`src/rtl/mem_port_arbiter.sv`:
```
// mem_port_arbiter: two requesters share one single-port memory through
// valid/ready handshakes. At most one transfer is accepted per cycle. A
// transfer is either a write or a read, and read data comes back one cycle
// after the read is accepted.
// Optional feature macro: MEM_ARB_FIXED_PRIORITY_EN. When it is defined,
// requester 0 always wins. When it is undefined, the arbiter is round-robin.
module mem_port_arbiter #(
  parameter int ADDR_BITS = 5,
  parameter int DATA_BITS = 16
) (
  input  logic                   clock,
  input  logic                   reset_n,
  input  logic [1:0]             req_valid,
  output logic [1:0]             req_ready,
  input  logic [1:0]             req_write,
  input  logic [2*ADDR_BITS-1:0] req_addr,
  input  logic [2*DATA_BITS-1:0] req_wdata,
  output logic [1:0]             resp_valid,
  output logic [DATA_BITS-1:0]   resp_rdata,
  output logic [31:0]            grant_cnt0,
  output logic [31:0]            grant_cnt1
);

  localparam int DEPTH = 1 << ADDR_BITS;

  logic [DATA_BITS-1:0] mem [DEPTH];

  logic [1:0]           grant;
  logic                 xfer;
  logic                 sel;
  logic                 sel_write;
  logic [ADDR_BITS-1:0] sel_addr;
  logic [DATA_BITS-1:0] sel_wdata;
  logic [1:0]           resp_valid_reg;
  logic [DATA_BITS-1:0] rdata_reg;
  logic [31:0]          cnt_reg [2];

`ifdef MEM_ARB_FIXED_PRIORITY_EN
  // Fixed priority: requester 1 is granted only when requester 0 is idle.
  always_comb begin
    grant = 2'b00;
    if (req_valid[0])      grant = 2'b01;
    else if (req_valid[1]) grant = 2'b10;
  end
`else
  logic last_reg;

  // Last-grant pointer. Its reset value is 1 so that requester 0 wins the first contention.
  always_ff @(posedge clock) begin
    if (!reset_n)  last_reg <= 1'b1;
    else if (xfer) last_reg <= sel;
  end

  // Round-robin: a lone requester wins; under contention the other one from last time wins.
  always_comb begin
    grant = 2'b00;
    case (req_valid)
      2'b01:   grant = 2'b01;
      2'b10:   grant = 2'b10;
      2'b11:   grant = last_reg ? 2'b01 : 2'b10;
      default: grant = 2'b00;
    endcase
  end
`endif

  // Nothing is accepted while reset is held, even though the grant logic is combinational.
  assign req_ready = grant & {2{reset_n}};
  assign xfer      = |req_ready;
  assign sel       = req_ready[1];
  assign sel_write = sel ? req_write[1] : req_write[0];
  assign sel_addr  = sel ? req_addr[2*ADDR_BITS-1:ADDR_BITS] : req_addr[ADDR_BITS-1:0];
  assign sel_wdata = sel ? req_wdata[2*DATA_BITS-1:DATA_BITS] : req_wdata[DATA_BITS-1:0];

  // Memory array write port. The contents are not reset, so this infers block RAM.
  always_ff @(posedge clock) begin
    if (xfer && sel_write) mem[sel_addr] <= sel_wdata;
  end

  // Registered read data and the per-requester response flag.
  always_ff @(posedge clock) begin
    if (!reset_n) begin
      resp_valid_reg <= 2'b00;
      rdata_reg      <= '0;
    end else begin
      resp_valid_reg <= req_ready & ~req_write;
      if (xfer && !sel_write) rdata_reg <= mem[sel_addr];
    end
  end

  // Gate the output with reset_n. A read accepted just before reset must not
  // show a response while reset_n is low.
  assign resp_valid = resp_valid_reg & {2{reset_n}};
  assign resp_rdata = rdata_reg;

  generate
    for (genvar gi = 0; gi < 2; gi++) begin : g_cnt
      // Count the accepted transfers of this requester. The count wraps modulo 2^32.
      always_ff @(posedge clock) begin
        if (!reset_n)           cnt_reg[gi] <= 32'd0;
        else if (req_ready[gi]) cnt_reg[gi] <= cnt_reg[gi] + 32'd1;
      end
    end
  endgenerate

  assign grant_cnt0 = cnt_reg[0];
  assign grant_cnt1 = cnt_reg[1];

endmodule

```
`config.mk`:
```
export PLATFORM = ihp-sg13g2
export DESIGN_NAME = mem_port_arbiter
export DESIGN_NICKNAME = d
export VERILOG_FILES = /design/src/rtl/mem_port_arbiter.sv
export SDC_FILE = /design/constraint.sdc
export NUM_CORES = 1
export LEC_CHECK = 0
export BUFFER_PORTS_ARGS = -buffer_cell sg13g2_buf_2
export CORE_MARGIN = 24
export CORE_UTILIZATION = 50
export CTS_CLUSTER_DIAMETER = 80
export CTS_CLUSTER_SIZE = 7
export DETAILED_ROUTE_END_ITERATION = 8
export GPL_ROUTABILITY_DRIVEN = 0
export GPL_TIMING_DRIVEN = 0
export PLACE_DENSITY = 0.78
export SLEW_MARGIN = 20
export SYNTH_ARGS = -nofsm -noshare
export SYNTH_HDL_FRONTEND = slang
export SYNTH_SLANG_ARGS = --single-unit
```
`constraint.sdc`:
```
create_clock -name clock -period 1.6 [get_ports clock]
set_input_delay 0 -clock clock [delete_from_list [all_inputs] [get_ports clock]]
set_output_delay 0 -clock clock [all_outputs]
set_load 0.005 [all_outputs]
```
`ihp-sg13g2_excerpts/config.mk`:
```
# Excerpt of ihp-sg13g2/config.mk
# A value set with ?= is a default, which the design's own settings replace.
export DONT_USE_CELLS += \
sg13g2_lgcp_1 \
sg13g2_sighold \
sg13g2_slgcp_1 \
sg13g2_dfrbp_2
export IO_PLACER_V ?= Metal2
export IO_PLACER_H ?= Metal3
export MIN_ROUTING_LAYER    ?= Metal2
export MAX_ROUTING_LAYER    ?= Metal5
```
`ihp-sg13g2_excerpts/tech.lef`:
```
# Excerpt of ihp-sg13g2/lef/sg13g2_tech.lef
LAYER Metal1
  TYPE ROUTING ;
  DIRECTION HORIZONTAL ;
  PITCH 0.42 ;
  WIDTH 0.16 ;
END Metal1
LAYER Metal2
  TYPE ROUTING ;
  DIRECTION VERTICAL ;
  PITCH 0.48 ;
  WIDTH 0.20 ;
END Metal2
LAYER Metal3
  TYPE ROUTING ;
  DIRECTION HORIZONTAL ;
  PITCH 0.42 ;
  WIDTH 0.20 ;
END Metal3
LAYER Metal4
  TYPE ROUTING ;
  DIRECTION VERTICAL ;
  PITCH 0.48 ;
  WIDTH 0.20 ;
END Metal4
LAYER Metal5
  TYPE ROUTING ;
  DIRECTION HORIZONTAL ;
  PITCH 0.42 ;
  WIDTH 0.20 ;
END Metal5
# Excerpt of ihp-sg13g2/lef/sg13g2_stdcell.lef
SITE CoreSite
  CLASS CORE ;
  SIZE 0.48 BY 3.78 ;
END CoreSite
```
`ihp-sg13g2_excerpts/setRC.tcl`:
```
# Excerpt of ihp-sg13g2/setRC.tcl
# kohm/um and pF/um, for estimates until the routed wires are extracted.
set_layer_rc -layer Metal2 -resistance 2.53519E-03 -capacitance 1.69121E-04
set_layer_rc -layer Metal3 -resistance 1.54329E-03 -capacitance 1.82832E-04
set_layer_rc -layer Metal4 -resistance 6.31424E-04 -capacitance 1.66454E-04
set_layer_rc -layer Metal5 -resistance 6.84051E-04 -capacitance 8.57431E-05
set_wire_rc -signal -resistance 2.07259E-03 -capacitance 1.73072E-04
set_wire_rc -clock -resistance 2.48603E-03 -capacitance 1.44812E-04
```
`ihp-sg13g2_excerpts/cells.lib`:
```
/* Parts of the Liberty data used for synthesis and timing (excerpt, values as in the source).
   Cells: for some kinds of gate, the type with the most total area after synthesis of run 1. It
   also covers part of the worst setup path after layout of run 1. Some of that path's arcs have
   their delay table, in full. Everything else is left out. */
/* ihp-sg13g2/lib/sg13g2_stdcell_typ_1p20V_25C.lib */
library (sg13g2_stdcell_typ_1p20V_25C) {
  delay_model : table_lookup;
  capacitive_load_unit (1,pf);
  leakage_power_unit : "1pW";
  time_unit : "1ns";
  voltage_unit : "1V";
  nom_temperature : 25;
  nom_voltage : 1.2;
  operating_conditions (sg13g2_stdcell_typ_1p20V_25C) {
    process : 1;
    temperature : 25;
    voltage : 1.2;
  }
  lu_table_template (TIMING_DELAY_7x7ds1) {
    variable_1 : input_net_transition;
    variable_2 : total_output_net_capacitance;
  }
  cell (sg13g2_buf_4) {
    area : 14.5152;
    pin (X) {
      direction : "output";
      function : "A";
      timing () {
        related_pin : "A";
        timing_sense : positive_unate;
        timing_type : combinational;
        cell_rise (TIMING_DELAY_7x7ds1) {
          index_1 ("0.0186, 0.0966, 0.174, 0.3294, 0.6408, 1.263, 2.5074");
          index_2 ("0.001, 0.0936, 0.156, 0.2592, 0.432, 0.72, 1.2");
          values ( \
            "0.0708627, 0.146472, 0.190494, 0.262318, 0.382614, 0.582578, 0.915767", \
            "0.112562, 0.189354, 0.233147, 0.305124, 0.425221, 0.625319, 0.958699", \
            "0.142069, 0.221334, 0.264958, 0.336668, 0.456993, 0.657009, 0.989728", \
            "0.186016, 0.270647, 0.313167, 0.384914, 0.504516, 0.704125, 1.03711", \
            "0.250398, 0.343617, 0.387176, 0.458528, 0.576566, 0.774763, 1.10751", \
            "0.343592, 0.452729, 0.497676, 0.567669, 0.685707, 0.882699, 1.21466", \
            "0.476174, 0.609273, 0.659483, 0.731131, 0.84833, 1.04444, 1.3752" \
          );
        }
      }
    }
    pin (A) {
      direction : "input";
      capacitance : 0.00370215;
    }
  }
  cell (sg13g2_dfrbpq_1) {
    area : 48.9888;
    cell_leakage_power : 510.516;
    pin (Q) {
      direction : "output";
      function : "IQ";
    }
    pin (CLK) {
      direction : "input";
      capacitance : 0.00276968;
    }
    pin (D) {
      direction : "input";
      capacitance : 0.00141962;
    }
    pin (RESET_B) {
      direction : "input";
      capacitance : 0.00508666;
    }
    ff (IQ,IQN) {
      clear : "RESET_B'";
      clocked_on : "CLK";
      next_state : "D";
    }
  }
  cell (sg13g2_dfrbpq_2) {
    area : 50.8032;
    pin (Q) {
      direction : "output";
      function : "IQ";
      timing () {
        related_pin : "CLK";
        timing_sense : non_unate;
        timing_type : rising_edge;
        cell_fall (TIMING_DELAY_7x7ds1) {
          index_1 ("0.0186, 0.0966, 0.174, 0.3294, 0.6408, 1.263, 2.5074");
          index_2 ("0.001, 0.0468, 0.078, 0.1296, 0.216, 0.36, 0.6");
          values ( \
            "0.166796, 0.229169, 0.264228, 0.321604, 0.417295, 0.576601, 0.841756", \
            "0.204373, 0.266674, 0.301771, 0.359087, 0.454836, 0.614001, 0.879566", \
            "0.229688, 0.291984, 0.327085, 0.384473, 0.480137, 0.639458, 0.904642", \
            "0.266348, 0.328652, 0.363775, 0.42114, 0.516847, 0.676008, 0.941281", \
            "0.317347, 0.379652, 0.414753, 0.472102, 0.567793, 0.727, 0.992259", \
            "0.386113, 0.448498, 0.483598, 0.540978, 0.636648, 0.795895, 1.06114", \
            "0.47277, 0.535037, 0.570129, 0.627507, 0.723248, 0.882508, 1.14765" \
          );
        }
      }
    }
    pin (CLK) {
      direction : "input";
      capacitance : 0.00277906;
    }
    pin (D) {
      direction : "input";
      capacitance : 0.00142328;
    }
    pin (RESET_B) {
      direction : "input";
      capacitance : 0.00513072;
    }
    ff (IQ,IQN) {
      clear : "RESET_B'";
      clocked_on : "CLK";
      next_state : "D";
    }
  }
  cell (sg13g2_mux2_1) {
    area : 18.144;
    cell_leakage_power : 246.339;
    pin (X) {
      direction : "output";
      function : "(!S*A0)+(S*A1)";
    }
    pin (A0) {
      direction : "input";
      capacitance : 0.00278055;
    }
    pin (A1) {
      direction : "input";
      capacitance : 0.00288461;
    }
    pin (S) {
      direction : "input";
      capacitance : 0.00505031;
    }
  }
  cell (sg13g2_nand2_1) {
    area : 7.2576;
    cell_leakage_power : 81.2456;
    pin (Y) {
      direction : "output";
      function : "!(A*B)";
    }
    pin (A) {
      direction : "input";
      capacitance : 0.00288593;
    }
    pin (B) {
      direction : "input";
      capacitance : 0.00297812;
    }
  }
  cell (sg13g2_o21ai_1) {
    area : 9.072;
    cell_leakage_power : 126.64;
    pin (Y) {
      direction : "output";
      function : "!((A1+A2)*B1)";
    }
    pin (A1) {
      direction : "input";
      capacitance : 0.00337155;
    }
    pin (A2) {
      direction : "input";
      capacitance : 0.0033406;
    }
    pin (B1) {
      direction : "input";
      capacitance : 0.00320963;
    }
  }
}
```
The excerpt's cells in the synthesized netlist of run 1
instances and area
  cell              number  area of all instances (sq um)
  dfrbpq_1          595     29,148.3
  o21ai_1           547     4,962.4
  nand2_1           604     4,383.6
  mux2_1            143     2,594.6
  buf_4             90      1,306.4
  other types (31)  845     9,132.3
  total             2,824   51,527.6

Worst setup path after layout of run 1, arc by arc
With extracted wires. A load is pins plus wire; the timer also models wire resistance, so a delay can differ from the table's value at that load.

launch
  path type = reg2reg
  launch clock arrival = 0.3504 ns

arcs
  cell      arc       transitions   wire delay to the input (ns)  input transition (ns)  output load (pF)  arc delay (ns)
  dfrbpq_2  CLK -> Q  rise -> fall  0.0000                        0.0242                 0.0171            0.1914
  and2_2    A -> X    fall -> fall  0.0001                        0.0390                 0.0140            0.0980
  o21ai_1   A1 -> Y   fall -> rise  0.0001                        0.0361                 0.0236            0.2320
  and2_1    B -> X    rise -> rise  0.0005                        0.2601                 0.0118            0.1745
  buf_8     A -> X    rise -> rise  0.0002                        0.0631                 0.0490            0.0962
  buf_16    A -> X    rise -> rise  0.0001                        0.0379                 0.0631            0.0772
  buf_16    A -> X    rise -> rise  0.0010                        0.0295                 0.0420            0.0691
  buf_4     A -> X    rise -> rise  0.0004                        0.0244                 0.0700            0.1276
  mux2_1    S -> X    rise -> fall  0.0024                        0.0851                 0.0039            0.1756
  a22oi_1   A1 -> Y   fall -> rise  0.0000                        0.0377                 0.0350            0.2603
  o21ai_1   A1 -> Y   rise -> fall  0.0016                        0.3188                 0.0122            0.1802
  a221oi_1  C1 -> Y   fall -> rise  0.0002                        0.1217                 0.0231            0.2682
  a21oi_2   A1 -> Y   rise -> fall  0.0009                        0.3428                 0.0096            0.1370

end of the path
  data arrival time = 2.4453 ns
  data required time = 1.8123 ns
  setup slack = -0.6330 ns

==> summary.txt, run 1 <==
Worst setup path
  • Crit path largest cell delay: 270 ps
  • CP Buf/Inv Count: 4
  • Max FO, Critical Path: 4
  • Required time of the critical path: 1810 ps
  • CP top delay family: compound AO/OA/AOI/OAI gates
  • R2R Setup Slk: -630 ps
  • Worst reg2reg path endpoint: resp_rdata[1]
  • Highest-delay cell along the critical path: a221oi_1
  • Number of cells on the worst reg-to-reg path: 12
  • CP endpoint kind: flop
  • Worst r2r src: last_reg
  • Worst EP arrival: 2450 ps
  • Critical path, cell by cell: and2_2, o21ai_1, and2_1, buf_8, buf_16, buf_16, buf_4, mux2_1, a22oi_1, o21ai_1, a221oi_1, a21oi_2
  • Critical path type: reg2reg
  • CP Launch Type: flop

Clock tree
  • Clk sinks: 595
  • Clock Latency Late Sink: 350 ps
  • Register clock-pin slew on the reported worst setup and hold paths: 30 ps
  • TritonCTS buffer count: 103
  • Max clock buf depth: 3
  • Clock root buffer: buf_16
  • H-tree Lvls: 4
  • TritonCTS clock tree: done

Yosys
  • Unique masters post-synth: 36
  • Synth Warn #: 1
  • Synth Register Bits: 595
  • Post-synthesis cell area: 51500 um^2
  • Mapped Cells: 2824
  • Register area share after synthesis: 56.6%
  • Synthesized area per cell: 18.2 um^2
  • Top cells by area, synth: dfrbpq_1 57%, o21ai_1 9.6%, nand2_1 8.5%, mux2_1 5.0%, buf_4 2.5%
  • Top cell type's share of synthesized area: 56.6%
  • Dominant cell type by area after synthesis: dfrbpq_1

Layout
  • Area of the multi-input gates: 19700 um^2
  • Final layout net count: 4169
  • Leading cell type in the layout, fill and taps excluded: tiehi
  • Util after Layout: 75.1%
  • Filler cells: 3482
  • Layout area overhead: 48.5%
  • Most frequent cells in the layout: 595 x tiehi, 591 x dfrbpq_1, 547 x o21ai_1
  • Antenna diode count: 0
  • Reg area: 29200 um^2
  • Flip-flop count of the largest register after layout: 512
  • Ratio of cells with drive above 1 in the final layout: 25.7%

Floorplan
  • Die height: 369 um
  • Core Box Area: 102000 um^2
  • Die area: 136000 um^2
  • Core Rows: 84
  • Die Wd: 369 um
  • Tapcells: 0
  • Boundary Pins: 132
  • Initial Util: 50.6%

Routing
  • WL final: 204 mm
  • First drt pass iteration count: 6
  • Routed vias: 30600
  • Mean number of vias per cell: 7.39
  • DRC viols: 0
  • Starting DRT DRC Count: 4800
  • Wire per inst: 49.4 um
  • Antenna-violating nets left: 0

Power
  • Power Density: 576 nW/um^2
  • P_leak: 2470 nW
  • Worst VDD drop: 10.9 mV

Global routing
  • Largest net degree at the start of global routing: 17
  • Global-route wire length before repair: 251 mm
  • Vias in the first global route: 26700
  • GRT Overall Usage: 17.1%
  • Overflow after GRT: 0
  • Antenna violations before repair: 1

Timing
  • RSZ-0062 raised after global routing: yes
  • Post-route setup TNS: -144700 ps
  • Slew Viols, Final: 0
  • Fmax: 448 MHz
  • Post-layout min period: 2230 ps
  • Setup Skew: 10.9 ps
  • Rel. slew slack: 85.4%
  • Final WS setup: -633 ps
  • Finish-stage setup viols: 541
  • Measured slew at the worst slew-check pin: 366 ps
  • Tcrit/Tclk final: 140%
  • Final hold vios: 0
  • Max-fanout violation count: 1

Placement
  • HPWL after DPL: 124 mm
  • Port Buffers: 122
  • Pre-CTS setup slack: -1790 ps

Outcome
  • Status: finished with violations
  • Failing checks: fanout limit, setup timing

Flow run
  • Max Cap Viol: 0

Min path
  • Worst hold path type: in2reg
  • Hold path depth: 4
  • HP Start: reset_n
  • Min-Delay Endpoint: cnt_reg[0][8]
layout make-up:
class	instances	area share, %
buffer	310	8.31
tie	595	5.64
sequential	595	38.1
timing repair buffer	613	15.3
clock inverter	3	0.0237
clock buffer	118	6.77
multi-input combinational	1881	25.7
inverter	22	0.166
per-layer routing:
metal / wire length (um) / vias up / part of all wire (%) / GRT usage, %
Metal1: - / 12200 / - / -
Metal2: 79600 / 14100 / 39 / 37.6
Metal3: 76000 / 3643 / 37 / 25.3
Metal4: 40400 / 668 / 20 / 6.30
Metal5: 8220 / - / 4.0 / 0.976
power by group:
part | internal (mW) | switching [mW]
logic | 2.10 | 2.95
registers | 22.5 | 0.924
clock network | 10.3 | 5.23
how the worst max path moves through the flow:
stage	slack (ps)	from	depth (start not counted)	to
floorplan	3	last_reg	12	resp_rdata[7]
detailed placement	-1790	reset_n	16	resp_rdata[1]
CTS	-390	last_reg	11	resp_rdata[14]
global placement	-750	last_reg	12	resp_rdata[1]
global route	-600	last_reg	13	resp_rdata[14]
finish	-630	last_reg	12	resp_rdata[1]
synth_stat cells:
library cell  number
buf_16             1
nor2b_2            1
xor2_1            25
a22oi_1           84
nand2_1          604
nand4_1           32
nor2_1            90
or2_1              2
a21o_1             6
buf_8             11
nand2b_1          15
or3_1              1
inv_1             20
nand2_2            3
xnor2_1           39
nor2b_1            4
nand3b_1           4
nor3_1            15
o21ai_1          547
tiehi              1
inv_2              2
buf_2            126
buf_4             90
and3_1            12
dfrbpq_1         595
nor4_2             3
buf_1             97
and4_1             5
mux4_1            28
and2_1            53
nand3_1           70
a221oi_1          21
nor3_2             5
nor4_1             6
a21oi_1           63
mux2_1           143
kinds of logic after synthesis:
family,count (synthesis),share of synthesized area [%]
and+or+nand+nor,925,14.3
other,1,0.0141
xor gates and xnor gates,64,1.80
muxes,171,7.11
buffers and inverters,347,6.95
DFF,595,56.6
AOI/OAI and AO/OA,721,13.2
stage by stage:
step           hold WS (ps)  std cells  cell area [um^2]  power (mW)
2_1_floorplan          55.9       3418             55800        25.1
3_3_place_gp            137       3540             57000        26.4
3_5_place_dp            143       3763             58600        26.7
4_1_cts                1.12       4038             72000        42.6
5_1_grt                27.1       4137             76500        44.6
6_report               70.1       4137             76500        44.1
worst reg2reg max path, stage delays in order, from the launching register on:
cell and delay, ps:
dfrbpq_2 190, and2_2 100, o21ai_1 230, and2_1 170, buf_8 100, buf_16 80, buf_16 70, buf_4 130
mux2_1 180, a22oi_1 260, o21ai_1 180, a221oi_1 270, a21oi_2 140
repair_timing:
item                                    in CTS  in global routing
endpoints found under the setup margin     550                557
endpoints found under the hold margin       27                  1
setup buffers                              154                116
pin swaps                                   91                131
hold buffers                                20                  1
gates resized for setup                    937                404
Power figures use the tool's default switching activity.
==> run 2: changes to the inputs <==
--- a/config.mk
+++ b/config.mk
@@ -6,14 +6,16 @@
 export NUM_CORES = 1
 export LEC_CHECK = 0
 export BUFFER_PORTS_ARGS = -buffer_cell sg13g2_buf_2
+export CELL_PAD_IN_SITES_DETAIL_PLACEMENT = 1
+export CELL_PAD_IN_SITES_GLOBAL_PLACEMENT = 2
 export CORE_MARGIN = 24
-export CORE_UTILIZATION = 50
+export CORE_UTILIZATION = 39
 export CTS_CLUSTER_DIAMETER = 80
 export CTS_CLUSTER_SIZE = 7
 export DETAILED_ROUTE_END_ITERATION = 8
 export GPL_ROUTABILITY_DRIVEN = 0
 export GPL_TIMING_DRIVEN = 0
-export PLACE_DENSITY = 0.78
+export PLACE_DENSITY = 0.85
 export SLEW_MARGIN = 20
 export SYNTH_ARGS = -nofsm -noshare
 export SYNTH_HDL_FRONTEND = slang
==> summary.txt, run 2 (synthesized netlist as in run 1, its figures left out) <==
Layout
  • Leading cell type in the layout, fill and taps excluded: tiehi
  • Flip-flop count of the largest register after layout: 512
  • Final layout net count: 4104
  • Fin area: 73400 um^2
  • Layout area overhead: 42.4%
  • Most frequent cells in the layout: 595 x tiehi, 591 x dfrbpq_1, 547 x o21ai_1
  • Ratio of cells with drive above 1 in the final layout: 22.3%
  • Util after Layout: 56.2%
  • Antenna diode count: 0

Clock tree
  • Clock root buffer: buf_16
  • Clock Latency Late Sink: 360 ps
  • TritonCTS clock tree: done
  • Clk sinks: 595
  • H-tree Lvls: 4
  • Register clock-pin slew on the reported worst setup and hold paths: 20 ps
  • Max clock buf depth: 3
  • TritonCTS buffer count: 105

Worst setup path
  • Worst setup path start: last_reg
  • CP endpoint kind: flop
  • CP Capture Point: resp_rdata[14]
  • CP Launch Type: flop
  • R2R Setup Slk: -650 ps
  • Worst reg2reg path endpoint: resp_rdata[14]
  • Number of cells on the worst reg-to-reg path: 12
  • Max FO, Critical Path: 8
  • Required time of the critical path: 1810 ps
  • Worst r2r src: last_reg
  • Worst EP arrival: 2470 ps
  • Critical path type: reg2reg

Timing
  • Fmax: 444 MHz
  • Tcrit/Tclk final: 141%
  • Final hold vios: 0
  • Rel. slew slack: 85.3%
  • Setup Skew: 18.8 ps
  • Max-fanout violation count: 1
  • Slew Viols, Final: 0
  • Final WS setup: -655 ps
  • WHS: 42.6 ps
  • Post-layout min period: 2250 ps
  • RSZ-0062 raised after global routing: yes
  • Finish-stage setup viols: 535
  • Measured slew at the worst slew-check pin: 367 ps

Floorplan
  • Initial Util: 39.5%
  • Core Rows: 95
  • Die Wd: 411 um
  • Die height: 411 um
  • Core Box Area: 130000 um^2
  • Boundary Pins: 132
  • Tapcells: 0
  • Die area: 169000 um^2

Power
  • Worst VDD drop: 22.7 mV
  • Total power: 43.5 mW
  • Power Density: 593 nW/um^2
  • P_leak: 3840 nW

Routing
  • DRC viols: 0
  • Mean number of vias per cell: 6.49
  • DRT Metal2 WL: 85.6 mm
  • Metal4 WL: 18.0 mm
  • Routed vias: 26400
  • Starting DRT DRC Count: 2416
  • Metal3 routed WL: 83.8 mm
  • First drt pass iteration count: 5
  • Antenna-violating nets left: 0
  • WL final: 190 mm
  • Wire per inst: 46.7 um

Global routing
  • Global-route wire length before repair: 252 mm
  • Antenna violations before repair: 0
  • Vias in the first global route: 26000
  • Largest net degree at the start of global routing: 17
  • GRT Overall Usage: 14.0%
  • Overflow after GRT: 0

Placement
  • HPWL after DPL: 141 mm
  • Post-DP Area: 58600 um^2
  • Port Buffers: 122

Outcome
  • Status: finished with violations
  • Failing checks: fanout limit, setup timing

Min path
  • Worst hold path type: in2reg

Flow run
  • Max Cap Viol: 0
-- run 2: how the worst min path moves through the flow --
stage	startpoint	endpoint	slack [ps]	cells after the start
4_1_cts	req_wdata[3]	mem[5][3]	7	4
2_1_floorplan	req_write[1]	resp_valid_reg[1]	60	1
5_1_grt	req_wdata[16]	mem[5][0]	6	5
3_3_place_gp	req_write[1]	resp_valid_reg[1]	140	2
3_5_place_dp	req_write[1]	resp_valid_reg[1]	150	2
6_report	req_wdata[16]	mem[4][0]	40	5
-- run 2: per-layer routing --
| metal | global-route usage (%) | vias up | share of wire, % |
|---|---|---|---|
| Metal1 | - | 12100 | - |
| Metal2 | 32.0 | 12800 | 45 |
| Metal3 | 22.6 | 1432 | 44 |
| Metal4 | 1.85 | 133 | 9.5 |
| Metal5 | 0.511 | - | 1.4 |
-- run 2: through the flow --
| step | setup TNS, ps | std cells | setup WS [ps] |
|---|---|---|---|
| after floorplan | 0 | 3418 | 2.73 |
| after global placement | -137720 | 3540 | -927 |
| after detailed placement | -480440 | 3763 | -2070 |
| after CTS | -70500 | 4016 | -551 |
| after global routing | -143640 | 4074 | -765 |
| final | -86870 | 4074 | -655 |
-- run 2: cell type report --
cell class                 count  area, um^2
clock inverter                 7        49.0
multi-input combinational   1881       19200
buffer                       316        5740
timing repair buffer         540        9550
tie                          595        4320
fill                        7987       57100
clock buffer                 118        5220
sequential                   595       29200
inverter                      22         127
-- run 2: report_power, final --
part	switching, mW	total (mW)	internal [mW]
sequential	0.764	23.3	22.5
combinational	2.68	4.71	2.02
clock	5.12	15.5	10.4
-- run 2: timing repair --
action	in CTS	in global routing
resized for setup	801	255
gates cloned	0	0
pin swaps	76	69
hold endpoints to repair	32	0
endpoints found under the setup margin	553	559
setup buffers	105	61
hold buffers	30	0
-- run 2: critical path: stages, from the launching register on --
cell,delay [ps]
dfrbpq_2,190
and2_2,110
o21ai_1,100
buf_2,110
and2_1,120
buf_8,100
buf_16,80
buf_16,90
mux4_1,270
a22oi_1,270
nand4_1,310
nor2_2,260
a21oi_2,110
==> run 3: changes to the inputs <==
--- a/config.mk
+++ b/config.mk
@@ -5,17 +5,19 @@
 export SDC_FILE = /design/constraint.sdc
 export NUM_CORES = 1
 export LEC_CHECK = 0
+export ABC_AREA = 1
 export BUFFER_PORTS_ARGS = -buffer_cell sg13g2_buf_2
 export CELL_PAD_IN_SITES_DETAIL_PLACEMENT = 1
 export CELL_PAD_IN_SITES_GLOBAL_PLACEMENT = 2
 export CORE_MARGIN = 24
-export CORE_UTILIZATION = 39
+export CORE_UTILIZATION = 37
 export CTS_CLUSTER_DIAMETER = 80
 export CTS_CLUSTER_SIZE = 7
 export DETAILED_ROUTE_END_ITERATION = 8
 export GPL_ROUTABILITY_DRIVEN = 0
 export GPL_TIMING_DRIVEN = 0
-export PLACE_DENSITY = 0.85
+export PLACE_DENSITY = 0.83
+export SETUP_SLACK_MARGIN = 0.3
 export SLEW_MARGIN = 20
 export SYNTH_ARGS = -nofsm -noshare
 export SYNTH_HDL_FRONTEND = slang
==> summary.txt, run 3 <==
Timing
  • Post-layout min period: 2650 ps
  • Tcrit/Tclk final: 166%
  • Final hold vios: 0
  • Rel. slew slack: 80.7%
  • Fmax: 377 MHz
  • Measured slew at the worst slew-check pin: 485 ps
  • Finish-stage setup viols: 573
  • Max-fanout violation count: 1
  • RSZ-0062 raised after global routing: yes
  • Setup Skew: 11.5 ps
  • Slew Viols, Final: 0
  • Final WS setup: -1050 ps

Power
  • Sw frac: 20.6%
  • Worst VDD drop: 20.7 mV
  • P_leak: 3690 nW
  • Sequential share of power: 53.6%
  • Pint: 36.0 mW
  • Power Density: 598 nW/um^2
  • Comb power frac: 11.8%
  • Clock share of power: 34.6%
  • P_sw: 9.34 mW

Floorplan
  • Tapcells: 0
  • Die height: 410 um
  • Core Rows: 95
  • Core Box Area: 130000 um^2
  • Die area: 168000 um^2
  • Initial Util: 37.3%
  • Die Wd: 410 um
  • Boundary Pins: 132

Worst setup path
  • Worst r2r src: last_reg
  • Critical path type: reg2reg
  • CP endpoint kind: flop
  • R2R Setup Slk: -1050 ps
  • Worst EP arrival: 2880 ps
  • Number of cells on the worst reg-to-reg path: 21
  • Required time of the critical path: 1820 ps
  • CP Launch Type: flop
  • Worst reg2reg path endpoint: resp_rdata[8]
  • Max FO, Critical Path: 7

Routing
  • Starting DRT DRC Count: 2951
  • Wire per inst: 48.2 um
  • Antenna-violating nets left: 0
  • Mean number of vias per cell: 6.72
  • WL final: 203 mm
  • Routed vias: 28400
  • DRC viols: 0
  • First drt pass iteration count: 5

Flow run
  • Max Cap Viol: 0

Placement
  • Placed cells: 3825
  • HPWL after DPL: 137 mm
  • Port Buffers: 130
  • Post-DP Area: 57500 um^2

Outcome
  • Failing checks: fanout limit, setup timing
  • Status: finished with violations

Global routing
  • Antenna violations before repair: 0
  • GRT Overall Usage: 14.6%
  • Overflow after GRT: 0
  • Vias in the first global route: 26900
  • Largest net degree at the start of global routing: 17
  • Global-route wire length before repair: 259 mm

Min path
  • Hold path depth: 5
  • Min-Delay Endpoint: mem[5][3]
  • HP Start: req_wdata[19]
  • Worst hold path type: in2reg

Layout
  • Leading cell type in the layout, fill and taps excluded: o21ai_1
  • Final layout net count: 4246
  • Non-Filler Instances: 4221
  • Filler cells: 7901
  • Layout area overhead: 56.5%
  • Fin area: 75800 um^2
  • Ratio of cells with drive above 1 in the final layout: 27.8%
  • Most frequent cells in the layout: 602 x o21ai_1, 595 x tiehi, 588 x dfrbpq_1
  • Antenna diode count: 0
  • Flip-flop count of the largest register after layout: 512

Clock tree
  • Register clock-pin slew on the reported worst setup and hold paths: 30 ps
  • TritonCTS buffer count: 104
  • H-tree Lvls: 4
  • Clock Latency Late Sink: 360 ps
  • Clock root buffer: buf_16
  • Max clock buf depth: 3
  • TritonCTS clock tree: done
  • Clk sinks: 595

Yosys
  • Synthesized area per cell: 16.9 um^2
  • Cell with the most instances after synthesis: nand2_1
  • Top cells by area, synth: dfrbpq_1 60%, o21ai_1 11%, nand2_1 9.7%, a22oi_1 6.0%, buf_1 4.1%
  • Post-synthesis cell area: 48400 um^2
  • Synth Register Bits: 595
  • Post-synth top cells: 648 x nand2_1, 602 x o21ai_1, 595 x dfrbpq_1, 275 x buf_1, 267 x a22oi_1
  • Dominant cell type by area after synthesis: dfrbpq_1
  • Top cell type's share of synthesized area: 60.2%
  • Register area share after synthesis: 60.2%
  • Mapped Cells: 2870
  • Synth Warn #: 1
  • Post-synth top flop: dfrbpq_1
  • Unique masters post-synth: 26
[run 3: cell types whose count changed after synthesis, moves of 33 or more]
| cell | previous run | this run |
|---|---|---|
| o21ai_1 | 547 | 602 |
| xnor2_1 | 39 | 0 |
| nand2_1 | 604 | 648 |
| buf_2 | 126 | 17 |
| a22oi_1 | 84 | 267 |
| mux2_1 | 143 | 0 |
| and2_1 | 53 | 0 |
| inv_1 | 20 | 104 |
| a21oi_1 | 63 | 120 |
| buf_4 | 90 | 8 |
| buf_1 | 97 | 275 |
| nor2_1 | 90 | 57 |
[run 3: worst max-delay path: stages, from the launching register on]
cell	delay (ps)
dfrbpq_2	190
nand2_2	50
nand2_2	40
nor2_2	40
buf_8	90
buf_16	70
nand2b_1	40
o21ai_1	140
buf_1	120
inv_2	40
nor2_2	50
buf_8	80
buf_16	80
buf_16	80
buf_16	70
buf_2	140
a22oi_1	150
a21oi_2	140
nor4_2	340
nand3_1	250
nor3_2	230
nor2_1	80
[run 3: cells by family (layout without fill, tap and decap cells)]
group	after synthesis	count (layout)	synth area share, %
flip-flops	595	595	60.2
AO/OA/AOI/OAI	1002	1002	19.9
other	1	595	0.0150
buffers and inverters	414	1171	6.08
AND/OR/NAND/NOR	858	858	13.8
[run 3: cell type report]
type                            instances  area [um^2]  area share (%)
Timing Repair Buffer                  628        11800            15.6
Sequential cell                       595        29200            38.5
Clock buffer                          127         5280            6.96
Tie cell                              595         4320            5.70
Inverter                              112          695           0.917
Clock inverter                          2         16.3          0.0216
Multi-Input combinational cell       1860        17600            23.3
Buffer                                302         6890            9.10
[run 3: timing repair]
| action | in CTS | in global routing |
|---|---|---|
| setup endpoints to repair | 586 | 588 |
| resized for setup | 1080 | 296 |
| endpoints found under the hold margin | 19 | 2 |
| pin swaps | 145 | 129 |
| setup buffers | 157 | 96 |
| hold buffers | 12 | 2 |
[run 3: metrics by stage]
stage	total power [mW]	setup TNS [ps]	setup WS, ps	util, %	hold WS, ps
2_1_floorplan	26.1	-5500	-472	-	55.9
4_1_cts	44.3	-223350	-797	56.3	1.58
3_3_place_gp	27.5	-287330	-1390	43.0	129
3_5_place_dp	27.9	-668860	-2220	44.3	132
6_report	45.3	-273970	-1050	58.4	54.5
5_1_grt	46.2	-356740	-1200	58.4	1.09
[run 3: power groups by stage]
stage	clock network [mW]	logic (mW)	registers [mW]
5_1_grt	16.2	5.64	24.4
6_report	15.7	5.34	24.3
3_3_place_gp	0	3.24	24.2
4_1_cts	15.5	4.64	24.1
2_1_floorplan	0	2.08	24.0
3_5_place_dp	0	3.61	24.3
[run 3: per-layer routing]
metal	share of wire [%]	vias to the layer above	global-route usage, %	wire (um)
Metal1	-	12500	-	-
Metal2	46	13900	34.0	93300
Metal3	42	1896	23.3	86100
Metal4	11	129	1.93	21800
Metal5	1.1	-	0.325	2250
[run 3: worst max path at each step]
stage | slack (ps) | depth (start not counted) | endpoint | start
floorplan | -470 | 20 | cnt_reg[1][31] | cnt_reg[1][0]
global placement | -1390 | 14 | resp_rdata[3] | reset_n
detailed placement | -2220 | 20 | resp_rdata[6] | reset_n
CTS | -800 | 20 | cnt_reg[1][31] | cnt_reg[1][0]
global route | -1200 | 21 | resp_rdata[8] | last_reg
finish | -1050 | 21 | resp_rdata[8] | last_reg
